`config.mk`:
```
export PLATFORM = asap7
export DESIGN_NAME = rtc_adapter_scan
export DESIGN_NICKNAME = d
export VERILOG_FILES = /design/src/rtl/rtc_adapter_pkg.sv /design/src/rtl/rtc_adapter_seg_decode.sv /design/src/rtl/rtc_adapter_scan.sv
export SDC_FILE = /design/constraint.sdc
export NUM_CORES = 1
export LEC_CHECK = 0
export BUFFER_PORTS_ARGS = -buffer_cell BUFx2_ASAP7_75t_R
export CAP_MARGIN = 5
export CORE_MARGIN = 1.2
export CORE_UTILIZATION = 53
export CORNER = TC
export CTS_CLUSTER_SIZE = 20
export DETAILED_ROUTE_END_ITERATION = 8
export GPL_TIMING_DRIVEN = 0
export HOLD_SLACK_MARGIN = 3.0
export PLACE_DENSITY = 0.78
export SKIP_CTS_REPAIR_TIMING = 1
export SYNTH_ARGS = -nofsm -noshare
export SYNTH_HDL_FRONTEND = slang
export SYNTH_HIERARCHICAL = 1
export SYNTH_MINIMUM_KEEP_SIZE = 0
export SYNTH_SLANG_ARGS = --single-unit
export TNS_END_PERCENT = 100
```
`constraint.sdc`:
```
# times in ps, capacitances in fF
create_clock -name i_sclk -period 360 [get_ports i_sclk]
set_input_delay 18 -clock i_sclk [delete_from_list [all_inputs] [get_ports i_sclk]]
set_output_delay 18 -clock i_sclk [all_outputs]
set_load 5 [all_outputs]
```
`src/rtl/rtc_adapter_pkg.sv`:
```
// -----------------------------------------------------------------------------
// rtc_adapter_pkg
// Shared constants and types for the stopwatch digit-scan stage: digit width,
// the per-digit nibble type and the active-low 7-segment codes (bit 0 = CA).
// -----------------------------------------------------------------------------
package rtc_adapter_pkg;

    localparam int DIGIT_WIDTH = 4;

    typedef logic [DIGIT_WIDTH-1:0] digit_t;

    // All cathodes off.
    localparam logic [6:0] SEG_BLANK = 7'h7F;

    // Active-low segment codes for hex digits 0-F.
    localparam logic [6:0] SEG_0 = 7'h40;
    localparam logic [6:0] SEG_1 = 7'h79;
    localparam logic [6:0] SEG_2 = 7'h24;
    localparam logic [6:0] SEG_3 = 7'h30;
    localparam logic [6:0] SEG_4 = 7'h19;
    localparam logic [6:0] SEG_5 = 7'h12;
    localparam logic [6:0] SEG_6 = 7'h02;
    localparam logic [6:0] SEG_7 = 7'h78;
    localparam logic [6:0] SEG_8 = 7'h00;
    localparam logic [6:0] SEG_9 = 7'h10;
    localparam logic [6:0] SEG_A = 7'h08;
    localparam logic [6:0] SEG_B = 7'h03;
    localparam logic [6:0] SEG_C = 7'h46;
    localparam logic [6:0] SEG_D = 7'h21;
    localparam logic [6:0] SEG_E = 7'h06;
    localparam logic [6:0] SEG_F = 7'h0E;

endpackage

```
`src/rtl/rtc_adapter_seg_decode.sv`:
```
// -----------------------------------------------------------------------------
// rtc_adapter_seg_decode
// Combinational hex nibble to active-low 7-segment code.
//   digit_i : 4-bit hex value
//   seg_o   : cathodes CA..CG, bit 0 = CA, active-low
// -----------------------------------------------------------------------------
module rtc_adapter_seg_decode
    import rtc_adapter_pkg::*;
(
    input  logic [3:0] digit_i,
    output logic [6:0] seg_o
);

    // Hex-to-segment lookup.
    always_comb begin
        seg_o = SEG_BLANK;
        case (digit_i)
            4'h0:    seg_o = SEG_0;
            4'h1:    seg_o = SEG_1;
            4'h2:    seg_o = SEG_2;
            4'h3:    seg_o = SEG_3;
            4'h4:    seg_o = SEG_4;
            4'h5:    seg_o = SEG_5;
            4'h6:    seg_o = SEG_6;
            4'h7:    seg_o = SEG_7;
            4'h8:    seg_o = SEG_8;
            4'h9:    seg_o = SEG_9;
            4'hA:    seg_o = SEG_A;
            4'hB:    seg_o = SEG_B;
            4'hC:    seg_o = SEG_C;
            4'hD:    seg_o = SEG_D;
            4'hE:    seg_o = SEG_E;
            4'hF:    seg_o = SEG_F;
            default: seg_o = SEG_BLANK;
        endcase
    end

endmodule

```
`src/rtl/rtc_adapter_scan.sv`:
```
// -----------------------------------------------------------------------------
// rtc_adapter_scan
// Multiplexed 7-segment digit scanner driven by the 1 ms adapter clock.
// Every rising edge of i_intclk advances the scan by one digit; stopwatch
// data is double-buffered and the live buffer is swapped only at frame
// boundaries so a frame never shows a mix of old and new digits.
//   i_sclk        system clock
//   i_reset_n     async active-low reset
//   i_intclk      1 ms square wave (asynchronous to i_sclk)
//   i_digits      digit nibbles, [3:0] = digit 0 (rightmost)
//   i_dp          per-digit decimal point request, active-high
//   i_blank_lz    live leading-zero blanking enable
//   i_load        one-cycle strobe capturing i_digits/i_dp into staging
//   o_an          digit anodes, active-low
//   o_seg         cathodes CA..CG, active-low
//   o_dp          decimal point cathode, active-low
//   o_frame_done  one-cycle pulse at every frame boundary
// -----------------------------------------------------------------------------
module rtc_adapter_scan
    import rtc_adapter_pkg::digit_t;
    import rtc_adapter_pkg::SEG_BLANK;
#(
    parameter int NUM_DIGITS  = 8,
    parameter int DIGIT_WIDTH = 4
) (
    input  logic                              i_sclk,
    input  logic                              i_reset_n,
    input  logic                              i_intclk,
    input  logic [NUM_DIGITS*DIGIT_WIDTH-1:0] i_digits,
    input  logic [NUM_DIGITS-1:0]             i_dp,
    input  logic                              i_blank_lz,
    input  logic                              i_load,
    output logic [NUM_DIGITS-1:0]             o_an,
    output logic [6:0]                        o_seg,
    output logic                              o_dp,
    output logic                              o_frame_done
);

    localparam int                    IDX_W    = 3;
    localparam logic [IDX_W-1:0]      LAST_IDX = IDX_W'(NUM_DIGITS - 1);
    localparam logic [NUM_DIGITS-1:0] AN_ONE   = NUM_DIGITS'(1);

    // Tick synchronizer.
    logic intclk_meta_q, intclk_sync_q, intclk_hist_q;
    logic tick_s, boundary_s;

    // Scan state. started_q stays low from reset until the first tick so the
    // display remains dark until scanning really begins at digit 0.
    logic [IDX_W-1:0] index_q, index_d;
    logic             started_q, started_d;

    // Double buffer.
    logic [NUM_DIGITS*DIGIT_WIDTH-1:0] stage_dig_q, stage_dig_d;
    logic [NUM_DIGITS-1:0]             stage_dp_q, stage_dp_d;
    logic [NUM_DIGITS*DIGIT_WIDTH-1:0] act_dig_q, act_dig_d;
    logic [NUM_DIGITS-1:0]             act_dp_q, act_dp_d;
    logic                              pending_q, pending_d;

    // Output path.
    digit_t                act_arr_s [NUM_DIGITS];
    logic [NUM_DIGITS-1:0] lead_zero_s;
    logic                  zero_run_s;
    digit_t                sel_digit_s;
    logic [6:0]            seg_code_s;
    logic [NUM_DIGITS-1:0] an_d, an_q;
    logic [6:0]            seg_d, seg_q;
    logic                  dp_d, dp_q;
    logic                  frame_done_d, frame_done_q;

    // Two-flop synchronizer plus history flop for rising-edge detection.
    always_ff @(posedge i_sclk or negedge i_reset_n) begin
        if (!i_reset_n) begin
            intclk_meta_q <= 1'b0;
            intclk_sync_q <= 1'b0;
            intclk_hist_q <= 1'b0;
        end else begin
            intclk_meta_q <= i_intclk;
            intclk_sync_q <= intclk_meta_q;
            intclk_hist_q <= intclk_sync_q;
        end
    end

    assign tick_s     = intclk_sync_q & ~intclk_hist_q;
    assign boundary_s = tick_s & started_q & (index_q == LAST_IDX);

    // Next-state for scan index, staging/active buffers and pending flag.
    always_comb begin
        index_d     = index_q;
        started_d   = started_q;
        stage_dig_d = stage_dig_q;
        stage_dp_d  = stage_dp_q;
        act_dig_d   = act_dig_q;
        act_dp_d    = act_dp_q;
        pending_d   = pending_q;

        if (tick_s) begin
            if (!started_q) begin
                // First tick after reset lights digit 0 without advancing.
                started_d = 1'b1;
                index_d   = {IDX_W{1'b0}};
            end else if (index_q == LAST_IDX) begin
                index_d = {IDX_W{1'b0}};
            end else begin
                index_d = index_q + 3'd1;
            end
        end else begin
            index_d = index_q;
        end

        // Swap uses the pre-load staging value so a coincident load lands
        // one frame later.
        if (boundary_s && pending_q) begin
            act_dig_d = stage_dig_q;
            act_dp_d  = stage_dp_q;
        end else begin
            act_dig_d = act_dig_q;
            act_dp_d  = act_dp_q;
        end

        if (i_load) begin
            stage_dig_d = i_digits;
            stage_dp_d  = i_dp;
            pending_d   = 1'b1;
        end else if (boundary_s) begin
            pending_d = 1'b0;
        end else begin
            pending_d = pending_q;
        end
    end

    // Scan and buffer state registers.
    always_ff @(posedge i_sclk or negedge i_reset_n) begin
        if (!i_reset_n) begin
            index_q     <= {IDX_W{1'b0}};
            started_q   <= 1'b0;
            stage_dig_q <= '0;
            stage_dp_q  <= '0;
            act_dig_q   <= '0;
            act_dp_q    <= '0;
            pending_q   <= 1'b0;
        end else begin
            index_q     <= index_d;
            started_q   <= started_d;
            stage_dig_q <= stage_dig_d;
            stage_dp_q  <= stage_dp_d;
            act_dig_q   <= act_dig_d;
            act_dp_q    <= act_dp_d;
            pending_q   <= pending_d;
        end
    end

    // Split the active vector into nibbles.
    always_comb begin
        for (int k = 0; k < NUM_DIGITS; k++) begin
            act_arr_s[k] = act_dig_q[k*DIGIT_WIDTH +: DIGIT_WIDTH];
        end
    end

    // Leading-zero mask: digit k blanks when it and every digit above it are
    // zero; digit 0 never blanks.
    always_comb begin
        lead_zero_s = '0;
        zero_run_s  = 1'b1;
        for (int k = NUM_DIGITS - 1; k >= 0; k--) begin
            zero_run_s     = zero_run_s & (act_arr_s[k] == 4'h0);
            lead_zero_s[k] = zero_run_s & (k != 0);
        end
    end

    assign sel_digit_s = act_arr_s[index_q];

    rtc_adapter_seg_decode u_seg_decode (
        .digit_i (sel_digit_s),
        .seg_o   (seg_code_s)
    );

    // Output next-state from active buffer, scan index and live blanking.
    always_comb begin
        an_d         = {NUM_DIGITS{1'b1}};
        seg_d        = SEG_BLANK;
        dp_d         = 1'b1;
        frame_done_d = boundary_s;
        if (started_q) begin
            an_d = ~(AN_ONE << index_q);
            dp_d = ~act_dp_q[index_q];
            if (i_blank_lz && lead_zero_s[index_q]) begin
                seg_d = SEG_BLANK;
            end else begin
                seg_d = seg_code_s;
            end
        end else begin
            an_d  = {NUM_DIGITS{1'b1}};
            seg_d = SEG_BLANK;
            dp_d  = 1'b1;
        end
    end

    // Registered display outputs.
    always_ff @(posedge i_sclk or negedge i_reset_n) begin
        if (!i_reset_n) begin
            an_q         <= {NUM_DIGITS{1'b1}};
            seg_q        <= SEG_BLANK;
            dp_q         <= 1'b1;
            frame_done_q <= 1'b0;
        end else begin
            an_q         <= an_d;
            seg_q        <= seg_d;
            dp_q         <= dp_d;
            frame_done_q <= frame_done_d;
        end
    end

    assign o_an         = an_q;
    assign o_seg        = seg_q;
    assign o_dp         = dp_q;
    assign o_frame_done = frame_done_q;

endmodule

```
# Word level (Yosys, flattened, before mapping)
# Memories as Yosys holds them, arrays and structs flattened.
# Index checks and enable logic that the tools add are counted.
# op_classes
addsub	1
mul	0
div	0
order_cmp	2
n_eq_ne	1
n_shift	1
mux	15
n_bitwise	13
n_reduce_logical	10
# op_table
op	count
zero test 4 bit	7
2-to-1 mux 7 bit	2
binary-select mux 4 bit (select 3 bit)	1
AND 1 bit	9
2-to-1 mux 4 bit	2
2-to-1 mux 8 bit	1
NOT 8 bit	1
left shift 1 x 3 -> 8 bit (first input constant)	1
binary-select mux 1 bit (select 3 bit)	2
2-to-1 mux 3 bit	2
2-to-1 mux 1 bit	5
greater-or-equal comparator 4 bit (second input constant)	1
< comparator 3 x 4 -> 1 bit (second input constant)	1
NOT 3 -> 4 bit	1
adder 3 x 1 -> 3 bit (second input constant)	1
equality test 3 bit (second input constant)	1
logical AND 1 bit	2
NOT 1 bit	2
nonzero test 2 bit	1
# totals
register_bits	105
latchBits	0
ramBits	0
mem_bits_ro	112
elab_cells	58
memories	1
# memory_table
name	depth	word_bits	rd	rd_clocked_by_memory_dff	wr	line	source
(no name shown)	16	7	1	0	0	rtc_adapter_seg_decode.sv:17	case (digit_i)

# Logic depth before layout (Yosys ltp)
# Gate-level depths: netlist of the first run.
# depth
word_depth	12
depth_mapped	13
depth_no_buf	10

# By module
# The synthesis of the first run kept the hierarchy.
# modules_own_cells
mod	n_inst	cells_each	area_each_um2
rtc_adapter_scan	1	439	70.669
rtc_adapter_seg_decode	1	32	3.149

# Worst setup path after synthesis of the first run
# No wires, ideal clock.
# synth_path
path_type	reg-to-reg
startpoint	register index_q[0]
endpoint	register seg_q[3], in the netlist o_seg[3]
setup_time_ps	8.6
t_arrival_ps	345.1
required_ps	351.4
slack_ps	6.3
path_stages_with_launch	12
cell_sequence	DFFASRHQNx1 > BUFx3 > BUFx3 > NAND2x1 > OAI22x1 > OA21x2 > BUFx3 > AND2x2 > AO21x1 > AO22x1 > OR2x2 > AO21x1
# synth_via
elab_chain_len	7
# synth_rtl
item	line	source
start, declared	rtc_adapter_scan.sv:49	logic [IDX_W-1:0] index_q, index_d;
start signal, assigned	rtc_adapter_scan.sv:134	index_q <= {IDX_W{1'b0}};
start signal, assigned	rtc_adapter_scan.sv:142	index_q <= index_d;
NOT 3 -> 4 bit (not written as such)	rtc_adapter_scan.sv:170	assign sel_digit_s = act_arr_s[index_q];
binary-select mux 4 bit (select 3 bit)	rtc_adapter_scan.sv:170	
2-to-1 mux 4 bit (not written as such) (2 in series)	rtc_adapter_scan.sv:170	
named net sel_digit_s[0]	rtc_adapter_scan.sv:63	digit_t sel_digit_s;
memory (16 x 7 bit)	--	
named net seg_code_s[3]	rtc_adapter_scan.sv:64	logic [6:0] seg_code_s;
2-to-1 mux 7 bit	rtc_adapter_scan.sv:186	if (i_blank_lz && lead_zero_s[index_q]) begin
2-to-1 mux 7 bit	rtc_adapter_scan.sv:183	if (started_q) begin
named net seg_d[3]	rtc_adapter_scan.sv:66	logic [6:0] seg_d, seg_q;
end signal, assigned	rtc_adapter_scan.sv:207	seg_q <= seg_d;
end, declared	rtc_adapter_scan.sv:66	
# The timed path passes the listed nets, and every way through them passes these cells. The select of a mux whose other input is x is not followed.
# A chain may end at the register's enable or synchronous reset.

# Worst setup path in the final report of the first run
# layout_path
startpoint	register index_q[1]
endpoint	register seg_q[0], in the netlist o_seg[0]
# Same word-level chain as after synthesis.

==> summary.txt, run 1 <==
Yosys
  • Post-synth top area share: between 50% and 60%
  • Sequential element share of the synthesized area: between 50 and 60%
  • #FFs+latches synth: about 110
  • Largest cells by area after synthesis: DFFASRHQNx1, AO21x1, NOR2x1, AOI21x1, NAND2x1
  • Main synth FF type: DFFASRHQNx1
  • Yosys warnings: 33
  • Synth area leader: DFFASRHQNx1
  • Post-synthesis cell type count: 37
  • Fraction of registers with async set/reset: between 90% and 100%
  • Avg Synthesized Cell Area: around 0.16 um^2
  • Cells after Synth: ~470
  • Mapped Area: 73.8 um^2

Routing
  • Iter 0 DRT Violations: 112
  • Routed len/inst: roughly 1.7 um
  • DRC Markers: 0
  • Via density: between 6 and 7
  • Antenna viol nets, final: 0
  • DRT Pass-1 Iters: 4
  • Post-Route WL: around 1500 um
  • Vias: roughly 5.4k

STA
  • Tcrit/Tclk final: roughly 99%
  • RSZ-0062 raised after global routing: yes
  • Skew final: just over 5 ps
  • Max Slew Vio Count: 0
  • Setup violations, final: 0
  • Period minus WS final: 356 ps
  • Worst slew pin tran: around 130 ps
  • Worst slew margin: between 50% and 60%
  • Hold Vio Cnt, Final: 0
  • FMAX: 2810 MHz
  • Final Hold Slack: between 9 and 10 ps

Power
  • Power Total: 1.34 mW
  • P_leak: slightly above 70 nW
  • Worst VDD drop: ~5.4 mV
  • Pwr dens: between 10000 and 15000 nW/um^2

GRT
  • Vias in the first global route: 4527
  • Total gr overflow: 0
  • GR Util All Layers: under 10%
  • Global-route wire length before repair: approximately 2100 um
  • Largest net degree at the start of global routing: 49

Floorplanning
  • Die extent in x: roughly 14 um
  • Die extent in y: between 10 and 15 um
  • # rows: between 40 and 50
  • Starting density of the core: between 50 and 60%
  • Die Area: between 200 and 250 um^2
  • IO Pins: 62
  • Core Region: about 140 um^2

Job
  • Max Cap Viol: 0

Final layout
  • Ratio of cells with drive above 1 in the final layout: about 44%
  • Syn-to-layout area delta: 34.1%
  • Most frequent cells in the layout: BUFx2, DFFASRHQNx1, TIEHIx1, AO21x1, NOR2x1
  • # diodes: 0
  • Final Net Count: around 830
  • Final Non-Filler Cells: about 900
  • Post-layout util: ~73%
  • Most common cell after layout, fill and taps aside: BUFx2

Outcome
  • Status: finished, final reports clean

Worst setup path
  • Kind of end point of the critical path: flop
  • CP Data Arrival Time: approximately 420 ps
  • Crit path max fanout: 10
  • Crit path required time: between 400 and 500 ps
  • Critical path type: flop to flop
  • Startpoint Class: flop

CTS
  • Later-pin clock latency in the skew report: a little under 70 ps
  • Clock Path Buffers: 2
  • TritonCTS Buffers: 9
  • # H-tree levels: 3
  • Root Driver: BUFx4
  • Clock transition at path regs: 30 ps
  • Clock sink count: 105
  • TritonCTS clock tree: done

Placed design
  • Port Buffer Count: 60
  • Post-DP HPWL: ~1000 um
  • Placed insts: ~720
  • RD Place Congestion: between 0.5 and 0.6

Worst hold path
  • HP Class: input port to flop
## through the flow
step / cell area [um^2] / worst slack, ps / TNS, ps
finish: 99.0 / 3.91 / 0
global route: 99.0 / -4.58 / -10.6
CTS: 88.0 / -25.8 / -116
detailed placement: 86.0 / -21.2 / -89.6
global placement: 85.2 / -15.6 / -61.2
floorplan: 78.4 / 6.32 / 0
## metal layers
metal / track usage (%) / share of wire (%) / vias to the layer above / wire length [um]
M1: - / - / 2084 / -
M2: 18.0 / 34 / 2955 / 509
M3: 17.0 / 53 / 322 / 798
M4: 2.52 / 9.2 / 40 / 138
M5: 2.92 / 3.3 / 0 / 49
M6: 0 / 0 / 0 / 0
M7: 0 / 0 / - / 0
## registers in the layout (all words and copies together), names as in the netlist
signal	count
started_q	1
o_seg	7
o_frame_done	1
pending_q	1
intclk_sync_q	1
intclk_hist_q	1
o_an	8
stage_dig_q	32
index_q	3
intclk_meta_q	1
act_dig_q	32
stage_dp_q	8
act_dp_q	8
o_dp	1
## layout make-up
| class | instances | area [um^2] |
|---|---|---|
| inverter | 43 | 2.03 |
| multi-input combinational | 293 | 29.0 |
| tie | 105 | 4.59 |
| clock buffer | 11 | 1.30 |
| timing repair buffer | 202 | 15.5 |
| fill | 652 | 37.0 |
| buffer | 29 | 3.59 |
| tap | 86 | 2.51 |
| sequential | 105 | 39.8 |
| clock inverter | 5 | 0.642 |
## cell usage after synthesis, types with 5 or more instances
cell type,count
DFFASRHQNx1,105
INVx1,39
NAND2x1,33
OA211x2,13
OA21x2,23
AOI21x1,28
BUFx2,13
NOR2x1,39
OR3x1,11
AND2x2,31
BUFx3,7
AND4x1,6
OR2x2,10
OAI21x1,8
BUFx6f,7
AO21x1,60
AND2x4,5
## worst paths after layout
path	from	endpoint	slack, ps	cells past startpoint
max	index_q[1]$_DFFE_PN0P_	o_seg[0]$_DFF_PN1_	4	12
min	i_load	stage_dig_q[4]$_DFFE_PN0P_	9	4
max reg2reg	index_q[1]$_DFFE_PN0P_	o_seg[0]$_DFF_PN1_	4	12
min reg2reg	intclk_meta_q$_DFF_PN0_	intclk_sync_q$_DFF_PN0_	45	1
max in group asynchronous	i_reset_n	o_seg[0]$_DFF_PN1_	260	5
min in group asynchronous	i_reset_n	stage_dp_q[4]$_DFFE_PN0P_	20	6
## worst max-delay path, stage by stage, from the launching register on
cell and delay (ps):
DFFASRHQNx1 65, BUFx6f 28, BUFx6f 24, AND2x2 22
AO21x1 24, OAI22x1 13, OA21x2 38, INVx4 13
AND2x4 22, AO32x1 31, AO21x2 25, OR2x2 22
AO21x1 22
## where the power goes
group	leakage (nW)	switching [mW]	internal [mW]	total [mW]
registers	19.0	0.0826	0.457	0.540
clock network	2.12	0.116	0.0735	0.190
logic	50.1	0.282	0.333	0.615
## kinds of logic after synthesis
| group | count (synthesis) | synth area share [%] |
|---|---|---|
| flops | 105 | 53.9 |
| other cells | 1 | 0.0593 |
| fa+ha+maj | 1 | 0.178 |
| simple gates | 149 | 18.9 |
| compound gates | 142 | 19.9 |
| xor+xnor | 1 | 0.217 |
| buf+inv | 72 | 6.87 |
(Power assumes the default switching activity.)
==> run 2, diff against run 1 <==
--- a/config.mk
+++ b/config.mk
@@ -8,13 +8,12 @@
 export BUFFER_PORTS_ARGS = -buffer_cell BUFx2_ASAP7_75t_R
 export CAP_MARGIN = 5
 export CORE_MARGIN = 1.2
-export CORE_UTILIZATION = 53
+export CORE_UTILIZATION = 40
 export CORNER = TC
 export CTS_CLUSTER_SIZE = 20
 export DETAILED_ROUTE_END_ITERATION = 8
 export GPL_TIMING_DRIVEN = 0
 export HOLD_SLACK_MARGIN = 3.0
-export PLACE_DENSITY = 0.78
 export SKIP_CTS_REPAIR_TIMING = 1
 export SYNTH_ARGS = -nofsm -noshare
 export SYNTH_HDL_FRONTEND = slang
==> run 2 against run 1 <==
Against the previous run:
- clock skew fell by 0.79 ps
- fmax is 0.28% lower
- non-clock buffer count is 2 higher
- sequential power about the same
- wire length decreased by 1.1%
- via count down 2.4%
- hold slack improved by 0.59 ps
- setup slack lost 1.0 ps
- sequential share of layout area down 0.13 points
- critical path depth is 2 lower
- combinational power barely moved
- largest cell class unchanged
- largest power group unchanged
==> summary.txt, run 2 (synthesis gave the netlist of run 1 again) <==
Placed design
  • Port Buffer Count: 60
  • Post-place setup slack: -22.3 ps
  • Post-DP HPWL: around 1100 um
  • RD Place Congestion: 0.558

Power
  • Worst VDD drop: ~4 mV
  • Power Total: between 1 and 1.5 mW
  • Logic gate share of total power: a little under half
  • Switch share: 35.5%
  • Pwr dens: between 10000 and 15000 nW/um^2
  • Seq pwr share: between 40% and 50%
  • Internal power: 0.859 mW
  • Net Sw Power: 0.472 mW
  • P_leak: between 70 and 80 nW
  • Clock network power share: a little over an eighth

Floorplanning
  • IO Pins: between 60 and 70
  • Starting density of the core: 41.3%
  • Die Area: about 260 um^2
  • Core Region: between 150 and 200 um^2
  • Die extent in x: between 15 and 20 um
  • # rows: between 40 and 50
  • Die extent in y: ~16 um

Worst setup path
  • CP Data Arrival Time: ~420 ps
  • Crit path max fanout: 8
  • Crit path buf inv count: 2
  • Critical path's top delay family: compound AO/OA/AOI/OAI gates
  • Startpoint Class: flop
  • Slowest cell on crit path: DFFASRHQNx1
  • Critical path type: flop to flop
  • Crit path required time: about 420 ps
  • CP cell instances: BUFx6f -> BUFx6f -> OA211x2 -> OR3x1 -> OA21x2 -> AND2x2 -> AO21x1 -> AO22x2 -> OR2x2 -> AO21x1
  • Delay of the slowest critical-path stage: around 76 ps
  • Kind of end point of the critical path: flop

GRT
  • Total gr overflow: 0
  • Global-route wire length before repair: about 2300 um
  • GR Util All Layers: between 6 and 7%
  • Vias in the first global route: between 4k and 5k
  • Largest net degree at the start of global routing: between 40 and 50

Routing
  • Via density: about 5.9
  • DRC Markers: 0
  • Post-Route WL: 1480 um
  • DRT Pass-1 Iters: 4
  • Iter 0 DRT Violations: 83
  • Antenna viol nets, final: 0
  • Routed len/inst: around 1.7 um
  • Vias: about 5.3k

STA
  • Hold Vio Cnt, Final: 0
  • RSZ-0062 raised after global routing: yes
  • Tcrit/Tclk final: roughly 99%
  • Max Slew Vio Count: 0
  • Skew final: 4.33 ps
  • Worst slew margin: between 70% and 80%
  • FMAX: about 2800 MHz
  • Final Hold Slack: 10.1 ps
  • Setup ws final: about 3 ps
  • Setup violations, final: 0
  • Period minus WS final: 357 ps
  • Worst slew pin tran: ~72 ps

Final layout
  • Syn-to-layout area delta: 34.5%
  • Ratio of cells with drive above 1 in the final layout: 43.6%
  • Final Net Count: approximately 840
  • Biggest regs: act_dig_q (32), stage_dig_q (32)
  • Most common cell after layout, fill and taps aside: BUFx2
  • Post-layout util: between 50% and 60%
  • # diodes: 0
  • Most frequent cells in the layout: BUFx2, DFFASRHQNx1, TIEHIx1, AO21x1, NOR2x1

CTS
  • TritonCTS clock tree: done
  • Clock Path Buffers: 2
  • Root Driver: BUFx4
  • Clock sink count: between 100 and 150
  • # H-tree levels: 3
  • Clock transition at path regs: roughly 29 ps
  • TritonCTS Buffers: 9
  • Later-pin clock latency in the skew report: about 67 ps

Job
  • Max Cap Viol: 0

Outcome
  • Status: finished, final reports clean

Worst hold path
  • HP Class: input port to flop
[run 2: tightest hold or removal path: cells and delay by family]
kind / cells / cell delay [ps]
compound gates: 1 / 19
buf+inv: 2 / 44
simple gates: 1 / 14
[run 2: power groups by stage]
stage	clock, mW	combinational (mW)	sequential, mW
2_1_floorplan	0	0.469	0.535
3_3_place_gp	0	0.535	0.552
3_5_place_dp	0	0.546	0.552
4_1_cts	0.178	0.546	0.542
5_1_grt	0.187	0.647	0.548
6_report	0.175	0.616	0.541
[run 2: path summary, 6_finish.rpt]
path                                    startpoint                          to  slack, ps  depth (start not counted)
setup / recovery            index_q[0]$_DFFE_PN0P_          o_seg[4]$_DFF_PN1_          3                         10
setup reg to reg            index_q[0]$_DFFE_PN0P_          o_seg[4]$_DFF_PN1_          3                         10
hold / removal                              i_load  stage_dig_q[5]$_DFFE_PN0P_         10                          4
min in group asynchronous                i_reset_n          o_seg[3]$_DFF_PN1_         17                          6
hold reg to reg            intclk_meta_q$_DFF_PN0_     intclk_sync_q$_DFF_PN0_         47                          1
max in group asynchronous                i_reset_n    act_dig_q[9]$_DFFE_PN0P_        244                          8
[run 2: per-layer routing]
metal / routed length, um / track usage, % / vias up
M1: - / - / 2086
M2: 610 / 16.1 / 2953
M3: 743 / 13.6 / 193
M4: 79 / 1.78 / 37
M5: 45 / 2.22 / 2
M6: 0 / 0 / 0
M7: 0 / 0 / -
[run 2: per-stage QoR]
| stage | TNS (ps) | instances | instance area [um^2] |
|---|---|---|---|
| 2_1_floorplan | 0 | 575 | 78.4 |
| 6_report | 0 | 891 | 99.3 |
| 3_5_place_dp | -104 | 736 | 86.8 |
| 3_3_place_gp | -81.7 | 733 | 85.6 |
| 5_1_grt | -11.7 | 891 | 99.3 |
| 4_1_cts | -138 | 750 | 88.3 |
[run 2: cell type report]
type                       instances  area, um^2
sequential                       105        39.8
multi-input combinational        293        29.0
clock inverter                     2       0.175
inverter                          43        2.03
fill                             960        79.3
clock buffer                      12        1.27
tap                               98        2.86
buffer                            29        3.56
timing repair buffer             204        16.1
tie                              105        4.59
